### config.mk
export PLATFORM = ihp-sg13g2
export DESIGN_NAME = adv7393_timing_gen_flat
export DESIGN_NICKNAME = d
export VERILOG_FILES = /design/src/rtl/adv7393_timing_gen_if.sv /design/src/rtl/adv7393_timing_gen.sv /design/src/flat_wrapper.sv
export SDC_FILE = /design/constraint.sdc
export NUM_CORES = 1
export LEC_CHECK = 0
export ABC_AREA = 1
export BUFFER_PORTS_ARGS = -buffer_cell sg13g2_buf_4
export CAP_MARGIN = 25
export CORE_UTILIZATION = 51
export DETAILED_ROUTE_END_ITERATION = 8
export PLACE_DENSITY_LB_ADDON = 0.05
export SLEW_MARGIN = 30
export SYNTH_ARGS = -nofsm -noshare
export SYNTH_HDL_FRONTEND = slang
export SYNTH_SLANG_ARGS = --single-unit
export TNS_END_PERCENT = 30
### constraint.sdc
create_clock -name clk -period 4.6 [get_ports clk]
set_input_delay 0.92 -clock clk [delete_from_list [all_inputs] [get_ports clk]]
set_output_delay 0.92 -clock clk [all_outputs]
set_load 0.01 [all_outputs]
### src/rtl/adv7393_timing_gen_if.sv
// Pixel-stream input and encoder-side output bundle for the ADV7393 timing generator.
// The generator attaches through the slave modport; the stream source and encoder observer use master.
interface adv7393_timing_gen_if #(
   parameter int DATA_W = 16
);
   logic              en;
   logic [DATA_W-1:0] s_data;
   logic              s_valid;
   logic              s_sof;
   logic              s_ready;
   logic              ic_hsync;
   logic              ic_vsync;
   logic [DATA_W-1:0] ic_data;
   logic              frame_start;
   logic              underflow;
   logic [15:0]       underflow_cnt;

   modport master (
      output en, s_data, s_valid, s_sof,
      input  s_ready, ic_hsync, ic_vsync, ic_data, frame_start, underflow, underflow_cnt
   );

   modport slave (
      input  en, s_data, s_valid, s_sof,
      output s_ready, ic_hsync, ic_vsync, ic_data, frame_start, underflow, underflow_cnt
   );
endinterface

### src/rtl/adv7393_timing_gen.sv
// Free-running video timing generator that aligns a pixel stream to frame boundaries
// and drives registered syncs and pixel data into an ADV7393 encoder.
module adv7393_timing_gen #(
   parameter int          DATA_W    = 16,
   parameter int          H_ACTIVE  = 720,
   parameter int          H_FP      = 16,
   parameter int          H_SYNC    = 62,
   parameter int          H_BP      = 60,
   parameter int          V_ACTIVE  = 480,
   parameter int          V_FP      = 9,
   parameter int          V_SYNC    = 6,
   parameter int          V_BP      = 30,
   parameter logic        HS_POL    = 1'b0,
   parameter logic        VS_POL    = 1'b0,
   parameter logic [15:0] BLANK_VAL = 16'h1080
) (
   input logic                 clk,
   input logic                 reset,
   adv7393_timing_gen_if.slave bus
);
   localparam int H_TOTAL = H_ACTIVE + H_FP + H_SYNC + H_BP;
   localparam int V_TOTAL = V_ACTIVE + V_FP + V_SYNC + V_BP;
   localparam int HW      = $clog2(H_TOTAL + 1);
   localparam int VW      = $clog2(V_TOTAL + 1);

   localparam logic [HW-1:0] H_ZERO     = HW'(0);
   localparam logic [HW-1:0] H_ONE      = HW'(1);
   localparam logic [HW-1:0] H_ACT_END  = HW'(H_ACTIVE);
   localparam logic [HW-1:0] H_SYNC_BEG = HW'(H_ACTIVE + H_FP);
   localparam logic [HW-1:0] H_SYNC_END = HW'(H_ACTIVE + H_FP + H_SYNC);
   localparam logic [HW-1:0] H_LAST     = HW'(H_TOTAL - 1);
   localparam logic [VW-1:0] V_ZERO     = VW'(0);
   localparam logic [VW-1:0] V_ONE      = VW'(1);
   localparam logic [VW-1:0] V_ACT_END  = VW'(V_ACTIVE);
   localparam logic [VW-1:0] V_SYNC_BEG = VW'(V_ACTIVE + V_FP);
   localparam logic [VW-1:0] V_SYNC_END = VW'(V_ACTIVE + V_FP + V_SYNC);
   localparam logic [VW-1:0] V_LAST     = VW'(V_TOTAL - 1);

   localparam logic [DATA_W-1:0] BLANK_W = BLANK_VAL[DATA_W-1:0];

   localparam logic [1:0] ST_IDLE      = 2'd0;
   localparam logic [1:0] ST_SYNC_WAIT = 2'd1;
   localparam logic [1:0] ST_STREAM    = 2'd2;

   logic [1:0]        state_r;
   logic [HW-1:0]     h_cnt_r;
   logic [VW-1:0]     v_cnt_r;
   logic              ic_hsync_r;
   logic              ic_vsync_r;
   logic [DATA_W-1:0] ic_data_r;
   logic              frame_start_r;
   logic              underflow_r;
   logic [15:0]       underflow_cnt_r;

   logic [1:0]        state_nxt_s;
   logic              ready_s;
   logic [DATA_W-1:0] data_nxt_s;
   logic              fs_nxt_s;
   logic              uf_nxt_s;
   logic              active_s;
   logic              origin_s;
   logic              stop_s;
   logic              hs_region_s;
   logic              vs_region_s;

   assign active_s    = (h_cnt_r < H_ACT_END) && (v_cnt_r < V_ACT_END);
   assign origin_s    = (h_cnt_r == H_ZERO) && (v_cnt_r == V_ZERO);
   // en is only honoured on the final clock of a frame so a frame is never cut short.
   assign stop_s      = (h_cnt_r == H_LAST) && (v_cnt_r == V_LAST) && !bus.en;
   assign hs_region_s = (h_cnt_r >= H_SYNC_BEG) && (h_cnt_r < H_SYNC_END);
   assign vs_region_s = (v_cnt_r >= V_SYNC_BEG) && (v_cnt_r < V_SYNC_END);

   // Stream acceptance, next pixel word and state transition for the current position.
   always_comb begin
      state_nxt_s = state_r;
      ready_s     = 1'b0;
      data_nxt_s  = BLANK_W;
      fs_nxt_s    = 1'b0;
      uf_nxt_s    = 1'b0;
      case (state_r)
         ST_IDLE: begin
            if (bus.en) begin
               state_nxt_s = ST_SYNC_WAIT;
            end else begin
               state_nxt_s = ST_IDLE;
            end
         end
         ST_SYNC_WAIT: begin
            if (origin_s && bus.s_valid && bus.s_sof) begin
               ready_s     = 1'b1;
               data_nxt_s  = bus.s_data;
               fs_nxt_s    = 1'b1;
               state_nxt_s = ST_STREAM;
            end else begin
               // Stale mid-frame beats are flushed; an SOF beat waits for the frame origin.
               ready_s     = bus.s_valid && !bus.s_sof;
               state_nxt_s = stop_s ? ST_IDLE : ST_SYNC_WAIT;
            end
         end
         ST_STREAM: begin
            if (active_s) begin
               if (!bus.s_valid || (bus.s_sof && !origin_s)) begin
                  uf_nxt_s    = 1'b1;
                  state_nxt_s = ST_SYNC_WAIT;
               end else begin
                  ready_s     = 1'b1;
                  data_nxt_s  = bus.s_data;
                  fs_nxt_s    = origin_s && bus.s_sof;
                  state_nxt_s = ST_STREAM;
               end
            end else begin
               state_nxt_s = stop_s ? ST_IDLE : ST_STREAM;
            end
         end
         default: begin
            state_nxt_s = ST_IDLE;
         end
      endcase
   end

   // FSM state and raster counters; counters sit at the origin while idle.
   always_ff @(posedge clk) begin
      if (reset) begin
         state_r <= ST_IDLE;
         h_cnt_r <= H_ZERO;
         v_cnt_r <= V_ZERO;
      end else begin
         state_r <= state_nxt_s;
         if (state_r == ST_IDLE) begin
            h_cnt_r <= H_ZERO;
            v_cnt_r <= V_ZERO;
         end else if (h_cnt_r == H_LAST) begin
            h_cnt_r <= H_ZERO;
            v_cnt_r <= (v_cnt_r == V_LAST) ? V_ZERO : (v_cnt_r + V_ONE);
         end else begin
            h_cnt_r <= h_cnt_r + H_ONE;
         end
      end
   end

   // Encoder-facing outputs, one clock behind the raster position that produced them.
   always_ff @(posedge clk) begin
      if (reset) begin
         ic_hsync_r      <= ~HS_POL;
         ic_vsync_r      <= ~VS_POL;
         ic_data_r       <= BLANK_W;
         frame_start_r   <= 1'b0;
         underflow_r     <= 1'b0;
         underflow_cnt_r <= 16'h0000;
      end else begin
         ic_hsync_r    <= ((state_r != ST_IDLE) && hs_region_s) ? HS_POL : ~HS_POL;
         ic_vsync_r    <= ((state_r != ST_IDLE) && vs_region_s) ? VS_POL : ~VS_POL;
         ic_data_r     <= data_nxt_s;
         frame_start_r <= fs_nxt_s;
         underflow_r   <= uf_nxt_s;
         if (uf_nxt_s && (underflow_cnt_r != 16'hFFFF)) begin
            underflow_cnt_r <= underflow_cnt_r + 16'h0001;
         end
      end
   end

   assign bus.s_ready       = ready_s & ~reset;
   assign bus.ic_hsync      = ic_hsync_r;
   assign bus.ic_vsync      = ic_vsync_r;
   assign bus.ic_data       = ic_data_r;
   assign bus.frame_start   = frame_start_r;
   assign bus.underflow     = underflow_r;
   assign bus.underflow_cnt = underflow_cnt_r;
endmodule

### src/flat_wrapper.sv
// flat-port wrapper written by rule: the top's interface ports become plain ports
module adv7393_timing_gen_flat 
#(
   parameter int          DATA_W    = 16,
   parameter int          H_ACTIVE  = 720,
   parameter int          H_FP      = 16,
   parameter int          H_SYNC    = 62,
   parameter int          H_BP      = 60,
   parameter int          V_ACTIVE  = 480,
   parameter int          V_FP      = 9,
   parameter int          V_SYNC    = 6,
   parameter int          V_BP      = 30,
   parameter logic        HS_POL    = 1'b0,
   parameter logic        VS_POL    = 1'b0,
   parameter logic [15:0] BLANK_VAL = 16'h1080
)
  (clk, reset, bus_en, bus_s_data, bus_s_valid, bus_s_sof, bus_s_ready, bus_ic_hsync, bus_ic_vsync, bus_ic_data, bus_frame_start, bus_underflow, bus_underflow_cnt);
  adv7393_timing_gen_if #(.DATA_W(DATA_W)) bus_i ();
  input logic clk;
  input logic reset;
  input wire logic [$bits(bus_i.en)-1:0] bus_en;
  input wire logic [$bits(bus_i.s_data)-1:0] bus_s_data;
  input wire logic [$bits(bus_i.s_valid)-1:0] bus_s_valid;
  input wire logic [$bits(bus_i.s_sof)-1:0] bus_s_sof;
  output wire logic [$bits(bus_i.s_ready)-1:0] bus_s_ready;
  output wire logic [$bits(bus_i.ic_hsync)-1:0] bus_ic_hsync;
  output wire logic [$bits(bus_i.ic_vsync)-1:0] bus_ic_vsync;
  output wire logic [$bits(bus_i.ic_data)-1:0] bus_ic_data;
  output wire logic [$bits(bus_i.frame_start)-1:0] bus_frame_start;
  output wire logic [$bits(bus_i.underflow)-1:0] bus_underflow;
  output wire logic [$bits(bus_i.underflow_cnt)-1:0] bus_underflow_cnt;
  assign bus_i.en = bus_en;
  assign bus_i.s_data = bus_s_data;
  assign bus_i.s_valid = bus_s_valid;
  assign bus_i.s_sof = bus_s_sof;
  assign bus_s_ready = bus_i.s_ready;
  assign bus_ic_hsync = bus_i.ic_hsync;
  assign bus_ic_vsync = bus_i.ic_vsync;
  assign bus_ic_data = bus_i.ic_data;
  assign bus_frame_start = bus_i.frame_start;
  assign bus_underflow = bus_i.underflow;
  assign bus_underflow_cnt = bus_i.underflow_cnt;
  adv7393_timing_gen #(.DATA_W(DATA_W), .H_ACTIVE(H_ACTIVE), .H_FP(H_FP), .H_SYNC(H_SYNC), .H_BP(H_BP), .V_ACTIVE(V_ACTIVE), .V_FP(V_FP), .V_SYNC(V_SYNC), .V_BP(V_BP), .HS_POL(HS_POL), .VS_POL(VS_POL), .BLANK_VAL(BLANK_VAL)) u_core (.clk(clk), .reset(reset), .bus(bus_i));
endmodule
==> results.md, run 1 <==
- Synthesized area: 5350 µm²
- Cells after Synth: ~350
- Hold_buf cts: 0
- Crit end category: primary output
- Post-synth cell types: 28
- DR iter-0 viols: roughly 200
- Clock sink count: 58
- Port Buffer Count: 57
- Num rows: 26
- Ratio of cells with drive above 1 in the final layout: a little under a fifth
- Inserted Clock Buffers: 17
- Clock share of power: between 30% and 40%
- WP data required: between 3000 and 4000 ps
- Slew of the pin with the lowest slew margin: about 370 ps
- Endpoints failing setup: 0
- Post_cts resized: 0
- WL per Instance: a little under 20 µm
- Die X: roughly 140 µm
- Most frequent cells in the layout: 58 x buf_4, 58 x dfrbpq_1, 58 x tiehi
- Die H: between 100 and 150 µm
- Fmax: approximately 0.37 GHz
- Total of max-cap violations: 0
- Max VDD drop: about 0.0016 V
- DRC Markers: 0
- Lkg Pwr: 225 nW
- Slew Limit Fails: 0
- Vias in the first global route: approximately 2500
- Antenna Cells: 0
- Final nets: about 500
- Seq pwr share: about three fifths
- Worst-path clk slew: 30 ps
- Failing checks: max-fanout violations
- First-pass GRT wire length: between 15 and 20 mm
- Min Tclk post-route: approximately 2700 ps
- Slew HR: a little under nine tenths
- Worst EP arrival: between 1500 and 2000 ps
- Antenna-violating nets left: 0
- Filler instances: around 500
- Initial Util: 53.5%
- Non-Filler Instances: roughly 500
- DR pass1 iterations: 4
- Synth Flop Type: dfrbpq_1
- N_taps: 0
- Core box area: approximately 10000 µm²
- Gr ovfl total: 0
- Min-delay src: u_core.h_cnt_r[0]
- Hold Crit Class: reg -> reg
- Vias per cell: 5.23
- Die footprint: 18900 µm²
- CTS tree: built
- Reg2reg start: u_core.bus.underflow_cnt[1]
- Final hold violation count: 0
- Inst Count DP: around 460
- Comb pwr share: a little over 4%
- Max-fanout violation count: 1
- Status: finished, violations left
- Final Cycle Share: 58.5%
- Ys Warns: 1
- Sequential area share after synthesis: 53.1%
- Post-CTS Setup Bufs: 0
- Clock latency on the worst-skew pair: about 330 ps
- Final HPWL DP: around 7.6 mm
- Total Negative Setup Slacks: 0 ps
- Antenna violations before repair: 0
- Deepest clock path buffer count: 2
- H-tree levels: 4
- FF/Latch Area: between 2000 and 3000 µm²
- RePlAce Congestion: approximately 0.51
- Synth Area per Inst: between 15 and 20 µm²
- Worst Hold End: u_core.h_cnt_r[0]
- Vias: approximately 2500
- Reg2Reg Depth: 12
- Net Sw Frac: between 10% and 20%
- Total track usage: 7.52%
- Largest net degree at the start of global routing: 17
- RSZ-0062 raised after global routing: no
- Area occupied by multi-input gates: approximately 2100 µm²
- R2R Setup Slk: 2200 ps
- Syn-to-layout area delta: 31.1%
- Critical path startpoint category: input pin
- Yosys reg bits: 58
- Root Buffer: buf_4
- Internal Power: roughly 970 µW
- Reg2reg end: u_core.bus.underflow_cnt[7]
- CP Max Fanout: 5
- PD cells: ~160 nW/µm²
- IO Pins: 58
- Max Clock Skew: between 5 and 6 ps
- CP Class: in -> out
- Routed WL: ~9.5 mm
- Switching power: 173 µW
- Hold depth: 1
## worst max-delay path by stage
stage,to,from
floorplan,bus_s_ready,bus_s_valid
global placement,bus_s_ready,bus_s_valid
detailed placement,bus_s_ready,bus_s_valid
CTS,bus_s_ready,bus_s_valid
global route,bus_s_ready,bus_s_valid
finish,bus_s_ready,bus_s_valid
## cell families (layout without fill, tap and decap cells)
logic type                count (synthesis)  in the layout  synth area share (%)
and+or+nand+nor                         188            188                  31.8
AOI/OAI and AO/OA                        27             27                  4.68
buffers and inverters                    60            143                  7.05
other                                     1             58                 0.136
xor gates and xnor gates                 12             12                  3.26
DFF                                      58             58                  53.1
## worst max-delay path, stage by stage
cell	delay (ps)
buf_4	70
and4_1	150
nand4_1	150
o21ai_1	180
nor2b_1	180
buf_4	120
## final cells by class
type | instances | share of cell area [%]
clock buffer | 17 | 5.59
inverter | 53 | 4.32
multi-input combinational | 227 | 30.3
timing repair buffer | 67 | 12.8
clock inverter | 6 | 0.466
sequential | 58 | 40.5
tie | 58 | 6.00
## power by group through the flow
stage          sequential (mW)  clock (mW)  combinational [mW]
2_1_floorplan            0.694           0              0.0242
3_3_place_gp             0.694           0              0.0449
3_5_place_dp             0.694           0              0.0455
4_1_cts                  0.687       0.422              0.0457
5_1_grt                  0.687       0.445              0.0524
6_report                 0.687       0.410              0.0465
## synth_stat cells (all sizes together) (6+ instances only)
cell | instances | area [µm²]
nor2b | 6 | 54.4
nor2 | 55 | 435
buf | 7 | 74.4
inv | 53 | 303
nor3 | 29 | 285
a21oi | 14 | 127
nand3 | 18 | 163
and3 | 14 | 178
nor4 | 12 | 131
xnor2 | 11 | 160
o21ai | 12 | 109
nand4 | 8 | 87.1
dfrbpq | 58 | 2840
nand2 | 39 | 290
## metal layers
layer | up-vias | routed length (µm) | GRT usage [%]
Metal5 | - | 21 | 0
Metal4 | 4 | 284 | 0
Metal2 | 1076 | 5340 | 20.6
Metal1 | 1401 | - | -
Metal3 | 60 | 3890 | 10.7
## through the flow
step | hold WS, ps | power (mW) | utilization (%) | worst slack (ps) | instance area [µm²]
2_1_floorplan | 259 | 0.718 | - | 2170 | 5760
3_5_place_dp | 278 | 0.739 | 65.9 | 1910 | 6590
3_3_place_gp | 277 | 0.739 | 65.9 | 1920 | 6590
4_1_cts | 288 | 1.15 | 70.1 | 1900 | 7010
5_1_grt | 310 | 1.18 | 70.1 | 1820 | 7010
6_report | 285 | 1.14 | 70.1 | 1910 | 7010
## registers in the layout, summed over array words and instances, names as in the netlist
name and cells:
u_core.bus.frame_start 1, u_core.bus.ic_data 16, u_core.bus.ic_hsync 1, u_core.bus.ic_vsync 1, u_core.bus.underflow 1, u_core.bus.underflow_cnt 16
u_core.h_cnt_r 10, u_core.state_r 2, u_core.v_cnt_r 10
No activity file was read; power rests on OpenSTA's default activity.
==> run 2: changes to the inputs <==
--- a/config.mk
+++ b/config.mk
@@ -8,7 +8,7 @@
 export ABC_AREA = 1
 export BUFFER_PORTS_ARGS = -buffer_cell sg13g2_buf_4
 export CAP_MARGIN = 25
-export CORE_UTILIZATION = 51
+export CORE_UTILIZATION = 50
 export DETAILED_ROUTE_END_ITERATION = 8
 export PLACE_DENSITY_LB_ADDON = 0.05
 export SLEW_MARGIN = 30
==> constraint.sdc (replaced) <==
create_clock -name clk -period 2.41 [get_ports clk]
set_input_delay 0.482 -clock clk [delete_from_list [all_inputs] [get_ports clk]]
set_output_delay 0.482 -clock clk [all_outputs]
set_load 0.01 [all_outputs]
==> run 2 against run 1 <==
The run still ends with max-fanout violations unresolved. Die area rose by 1.5%. First-iteration DRC count fell by 17%. Worst setup slack lost 1600 ps. Largest power group unchanged. Highest routed layer unchanged.
==> results.md, run 2 (same netlist as run 1, synthesis figures left out) <==
- Syn-to-layout area delta: 31.4%
- Routed WL: 9.36 mm (-1.8%)
- CP Max Fanout: 5 (unchanged)
- Final hold violation count: 0 (unchanged)
- CTS tree: built
- Vias per cell: 5.11 (-2.3%)
- Filler instances: 513 (+4.5%)
- Crit end category: primary output
- First-pass GRT wire length: 15.3 mm (-4.3%)
- Antenna Cells: 0 (unchanged)
- Slew Limit Fails: 0 (unchanged)
- Non-Filler Instances: 488 (+0.41%)
- N_taps: 0 (unchanged)
- Inserted Clock Buffers: 17 (unchanged)
- Max VDD drop: 0.00377 V (+130%)
- RePlAce Congestion: 0.497 (-1.5%)
- Cell Chain, Critical Path: nor4_1 -> inv_1 -> nor2_1 -> nand4_1 -> o21ai_1 -> nor2b_1 -> buf_4
- Ratio of cells with drive above 1 in the final layout: 18.6% (-0.077 points)
- Slew HR: 87.6% (+2.3 points)
- Pre-CTS worst setup slack: 442 ps (-1470 ps)
- Antenna violations before repair: 0 (unchanged)
- Status: finished, violations left
- CP Class: reg -> out
- DR iter-0 viols: 164 (-17%)
- Hold_buf cts: 0 (unchanged)
- DR pass1 iterations: 4 (unchanged)
- Num rows: 26 (unchanged)
- Clock latency on the worst-skew pair: 330 ps (about the same)
- Final HPWL DP: 7.49 mm (-1.4%)
- Clock sink count: 58 (unchanged)
- Total of max-cap violations: 0 (unchanged)
- WL per Instance: 19.2 µm (-2.2%)
- WP data required: 1930 ps (-1750 ps)
- R2R Setup Slk: 390 ps (-1810 ps)
- Antenna-violating nets left: 0 (unchanged)
- DRC Markers: 0 (unchanged)
- Initial Util: 53.0% (-0.50 points)
- Total Negative Setup Slacks: 0 ps (unchanged)
- H-tree levels: 4 (unchanged)
- Final instance area: 7030 µm² (+0.21%)
- Slowest CP cell: nor4_1
- Gr ovfl total: 0 (unchanged)
- Final Cycle Share: 88.3%
- Lkg Pwr: 228 nW (+0.98%)
- Largest net degree at the start of global routing: 17 (unchanged)
- Largest stage delay, worst path: 270 ps (+90 ps)
- IO Pins: 58 (unchanged)
- Failing checks: max-fanout violations
- Port Buffer Count: 57 (unchanged)
- Final nets: 505 (+0.40%)
- Hold Crit Class: reg -> reg
- Die footprint: 19200 µm² (+1.5%)
- Vias: 2494 (-1.8%)
- Deepest clock path buffer count: 2 (unchanged)
- Slack of the critical path: 281 ps (-1630 ps)
- Critical path startpoint category: flip-flop
- Post_cts resized: 0 (unchanged)
- Die H: 138 µm (+0.74%)
- Die X: 138 µm (+0.74%)
- RSZ-0062 raised after global routing: no
- Root Buffer: buf_4
- Post-CTS Setup Bufs: 0 (unchanged)
- Total track usage: 7.09% (-0.44 points)
- Endpoints failing setup: 0 (unchanged)
- Worst-path clk slew: 30 ps (about the same)
- Min Tclk post-route: between 2000 and 2500 ps
- Inst Count DP: 465 (+0.43%)
- Fmax: 0.470 GHz
- Final core utilization: 69.6% (-0.51 points)
- Vias in the first global route: 2528 (+0.28%)
- Max-fanout violation count: 1 (unchanged)
- Slew of the pin with the lowest slew margin: 311 ps (-57.6 ps)
- Worst EP arrival: 1650 ps (-120 ps)
- Most frequent cells in the layout: 58 x buf_4, 58 x dfrbpq_1, 58 x tiehi
- Max Clock Skew: 3.69 ps (-2.01 ps)
- PD cells: 310 nW/µm² (+90%)
- Placed cell areas: 6600 µm² (+0.22%)
- Core box area: 10100 µm² (+0.94%)
-- run 2: changes by cell type in the layout (fill, tap and decap cells not counted), sizes merged --
cell  change
buf       +2
-- run 2: path summary, 6_finish.rpt --
path | startpoint | depth (start not counted) | end
setup / recovery | u_core.v_cnt_r[4] | 7 | bus_s_ready
hold / removal | u_core.h_cnt_r[0] | 1 | u_core.h_cnt_r[0]
setup reg to reg | u_core.bus.underflow_cnt[1] | 12 | u_core.bus.underflow_cnt[2]
hold reg to reg | u_core.h_cnt_r[0] | 1 | u_core.h_cnt_r[0]
-- run 2: layout make-up --
| class | count | area [µm²] | share of cell area (%) |
|---|---|---|---|
| Multi-Input combinational cell | 227 | 2120 | 30.2 |
| Clock buffer | 17 | 392 | 5.58 |
| Timing Repair Buffer | 69 | 914 | 13.0 |
| Inverter | 53 | 303 | 4.31 |
| Tie cell | 58 | 421 | 5.99 |
| Sequential cell | 58 | 2840 | 40.4 |
| Clock inverter | 6 | 32.7 | 0.465 |
-- run 2: worst max-delay path: cells and delay by family, from the launching register on --
kind                   cells  cell delay [ps]
and+or+nand+nor            4              750
DFF                        1              210
buffers and inverters      2              190
AOI/OAI and AO/OA          1              170
-- run 2: report_power, final --
part           switching, mW  internal (mW)
combinational         0.0496         0.0389
sequential           0.00495           1.31
clock                  0.275          0.506
total                  0.330           1.85
-- run 2: metrics by stage --
stage,total power [mW],hold slack (ps)
detailed placement,1.41,283
floorplan,1.37,259
finish,2.18,290
CTS,2.20,292
global route,2.25,283
global placement,1.41,275
-- run 2: metal layers --
metal	GRT usage [%]	vias up	wire length [µm]	part of all wire [%]
Metal2	19.3	1054	5500	59
Metal5	0	-	7	0.075
Metal3	10.2	38	3710	40
Metal4	0	2	139	1.5
Metal1	-	1400	-	-
==> run 3: changes to the inputs <==
--- a/config.mk
+++ b/config.mk
@@ -8,8 +8,10 @@
 export ABC_AREA = 1
 export BUFFER_PORTS_ARGS = -buffer_cell sg13g2_buf_4
 export CAP_MARGIN = 25
+export CORE_ASPECT_RATIO = 0.8
 export CORE_UTILIZATION = 50
 export DETAILED_ROUTE_END_ITERATION = 8
+export MAX_ROUTING_LAYER = Metal4
 export PLACE_DENSITY_LB_ADDON = 0.05
 export SLEW_MARGIN = 30
 export SYNTH_ARGS = -nofsm -noshare
==> run 3 against run 2 <==
Largest cell class unchanged. Final area shrank 0.10%. Largest power group unchanged. Die area grew 0.24%. Critical endpoint is now u_core.bus.underflow_cnt[1]. Worst setup slack improved by 17 ps. Highest routed layer is now Metal4. Clock skew rose by 1.4 ps. The flow still finishes with violations (max-fanout violations).
==> results.md, run 3 (same netlist as run 1, synthesis figures left out) <==
- Reg2Reg Depth: 12 (unchanged)
- Slew of the pin with the lowest slew margin: 339 ps (+27.6 ps)
- FF/Latch Area: 2840 µm² (unchanged)
- Switching power: 332 µW (+0.60%)
- Final HPWL DP: 7.39 mm (-1.5%)
- Die H: 128 µm (-7.9%)
- Slack of the critical path: 298 ps (+17.3 ps)
- Final hold violation count: 0 (unchanged)
- Filler instances: 517 (+0.78%)
- Non-Filler Instances: 487 (-0.20%)
- DR pass1 iterations: 4 (unchanged)
- Total Negative Setup Slacks: 0 ps (unchanged)
- Crit end category: flip-flop
- Hold depth: 1 (unchanged)
- Antenna-violating nets left: 0 (unchanged)
- PD cells: 311 nW/µm² (+0.18%)
- DRC Markers: 0 (unchanged)
- Internal Power: 1.85 mW (about the same)
- Reg2reg end: u_core.bus.underflow_cnt[1]
- Max Clock Skew: 5.14 ps (+1.45 ps)
- Max-fanout violation count: 1 (unchanged)
- Antenna Cells: 0 (unchanged)
- Clock share of power: 35.9% (about the same)
- Ratio of cells with drive above 1 in the final layout: 18.7% (+0.038 points)
- Routed WL: 9.27 mm (-1.0%)
- Post_cts resized: 0 (unchanged)
- Slew HR: 86.5% (-1.1 points)
- Largest stage delay, worst path: 260 ps (about the same)
- WP data required: 2610 ps (+680 ps)
- Fmax: 0.474 GHz (+0.82%)
- Initial Util: 51.2% (-1.8 points)
- Worst EP arrival: 2310 ps (+660 ps)
- Inserted Clock Buffers: 17 (unchanged)
- Slowest CP cell: nand4_1
- Clock sink count: 58 (unchanged)
- WL per Instance: 19.0 µm (-0.80%)
- Vias per cell: 5.10 (-0.28%)
- R2R Setup Slk: 300 ps (-90 ps)
- Largest net degree at the start of global routing: 17 (unchanged)
- Deepest clock path buffer count: 2 (unchanged)
- RSZ-0062 raised after global routing: no
- Cell Chain, Critical Path: nand2_2 -> nor3_2 -> nand4_1 -> nor3_2 -> nand4_1 -> nor3_2 -> nand3_1 -> buf_1 -> buf_1 -> nand3_1 -> nand2_1 -> nor2_1
- Worst Hold End: u_core.h_cnt_r[0]
- Antenna violations before repair: 0 (unchanged)
- Placed cell areas: 6600 µm² (-0.11%)
- Comb pwr share: 4.0% (about the same)
- Clock latency on the worst-skew pair: 330 ps (about the same)
- Reg2reg start: u_core.bus.underflow_cnt[1]
- Vias: 2482 (-0.48%)
- Port Buffer Count: 57 (unchanged)
- Critical path startpoint category: flip-flop
- Gr ovfl total: 0 (unchanged)
- Area occupied by multi-input gates: 2120 µm² (unchanged)
- Die footprint: 19200 µm² (+0.24%)
- First-pass GRT wire length: 15.0 mm (-1.7%)
- Seq pwr share: 60.1% (about the same)
- Core box area: 10500 µm² (+3.5%)
- Total of max-cap violations: 0 (unchanged)
- Pre-CTS worst setup slack: 328 ps (-114 ps)
- Worst hold margin: 291 ps (+0.603 ps)
- CP Class: reg -> reg
- Num rows: 24 (-7.7%)
- Status: finished, violations left
- Min-delay src: u_core.h_cnt_r[0]
- Final instance area: 7020 µm² (-0.10%)
- Hold_buf cts: 0 (unchanged)
- Crit path max-delay family: simple AND/OR/NAND/NOR gates
- N_taps: 0 (unchanged)
- Hold Crit Class: reg -> reg
- DR iter-0 viols: 80 (-51%)
- Slew Limit Fails: 0 (unchanged)
- Most frequent cells in the layout: 58 x buf_4, 58 x dfrbpq_1, 58 x tiehi
- Most used cell, CP: nor3_2
- Total track usage: 9.62% (+2.5 points)
- Total power: 2.18 mW (about the same)
- Vias in the first global route: 2589 (+2.4%)
- IO Pins: 58 (unchanged)
- Max VDD drop: 0.00350 V (-7.2%)
- Inst Count DP: 464 (-0.22%)
- Die X: 151 µm (+8.8%)
- Net Sw Frac: 15.2% (+0.080 points)
- Final nets: 504 (-0.20%)
- Post-CTS Setup Bufs: 0 (unchanged)
- Failing checks: max-fanout violations
- Final core utilization: 67.2% (-2.4 points)
- Lkg Pwr: 256 nW (+13%)
- Root Buffer: buf_4
- Final Cycle Share: 87.6% (-0.72 points)
- Min Tclk post-route: 2110 ps (-17.3 ps)
- WP buf/inv: 2 (unchanged)
- Syn-to-layout area delta: 31.2%
- RePlAce Congestion: 0.570 (+15%)
- CP Max Fanout: 7 (+2)
- CTS tree: built
- Worst-path clk slew: 30 ps (about the same)
- H-tree levels: 4 (unchanged)
- Endpoints failing setup: 0 (unchanged)
-- run 3: changes by cell type in the layout (fill, tap and decap cells not counted), sizes merged --
cell / previous run / this run
buf: 86 / 85
-- run 3: worst max path at each step --
stage / startpoint / end / cells past startpoint
after floorplan: u_core.bus.underflow_cnt[1] / u_core.bus.underflow_cnt[10] / 11
after global placement: u_core.bus.underflow_cnt[0] / u_core.bus.underflow_cnt[1] / 12
after detailed placement: u_core.bus.underflow_cnt[0] / u_core.bus.underflow_cnt[3] / 12
after CTS: u_core.v_cnt_r[4] / bus_s_ready / 7
after global routing: u_core.bus.underflow_cnt[0] / u_core.bus.underflow_cnt[1] / 12
final: u_core.bus.underflow_cnt[1] / u_core.bus.underflow_cnt[1] / 12
-- run 3: cell type report --
type / count / area share, %
Sequential cell: 58 / 40.5
Tie cell: 58 / 5.99
Inverter: 53 / 4.32
Multi-Input combinational cell: 227 / 30.3
Clock buffer: 17 / 5.58
Timing Repair Buffer: 68 / 12.9
Clock inverter: 6 / 0.465
-- run 3: per-layer routing --
metal	wire length [µm]	vias to the layer above	GRT usage [%]	part of all wire, %
Metal5	0	-	-	0
Metal4	124	0	0	1.3
Metal3	4330	25	11.9	47
Metal2	4810	1057	16.3	52
Metal1	-	1400	-	-
-- run 3: power groups by stage --
stage | combinational (mW) | sequential, mW | clock [mW]
global placement | 0.0859 | 1.32 | 0
global route | 0.0994 | 1.31 | 0.845
finish | 0.0877 | 1.31 | 0.784
detailed placement | 0.0871 | 1.32 | 0
CTS | 0.0873 | 1.31 | 0.805
floorplan | 0.0461 | 1.32 | 0
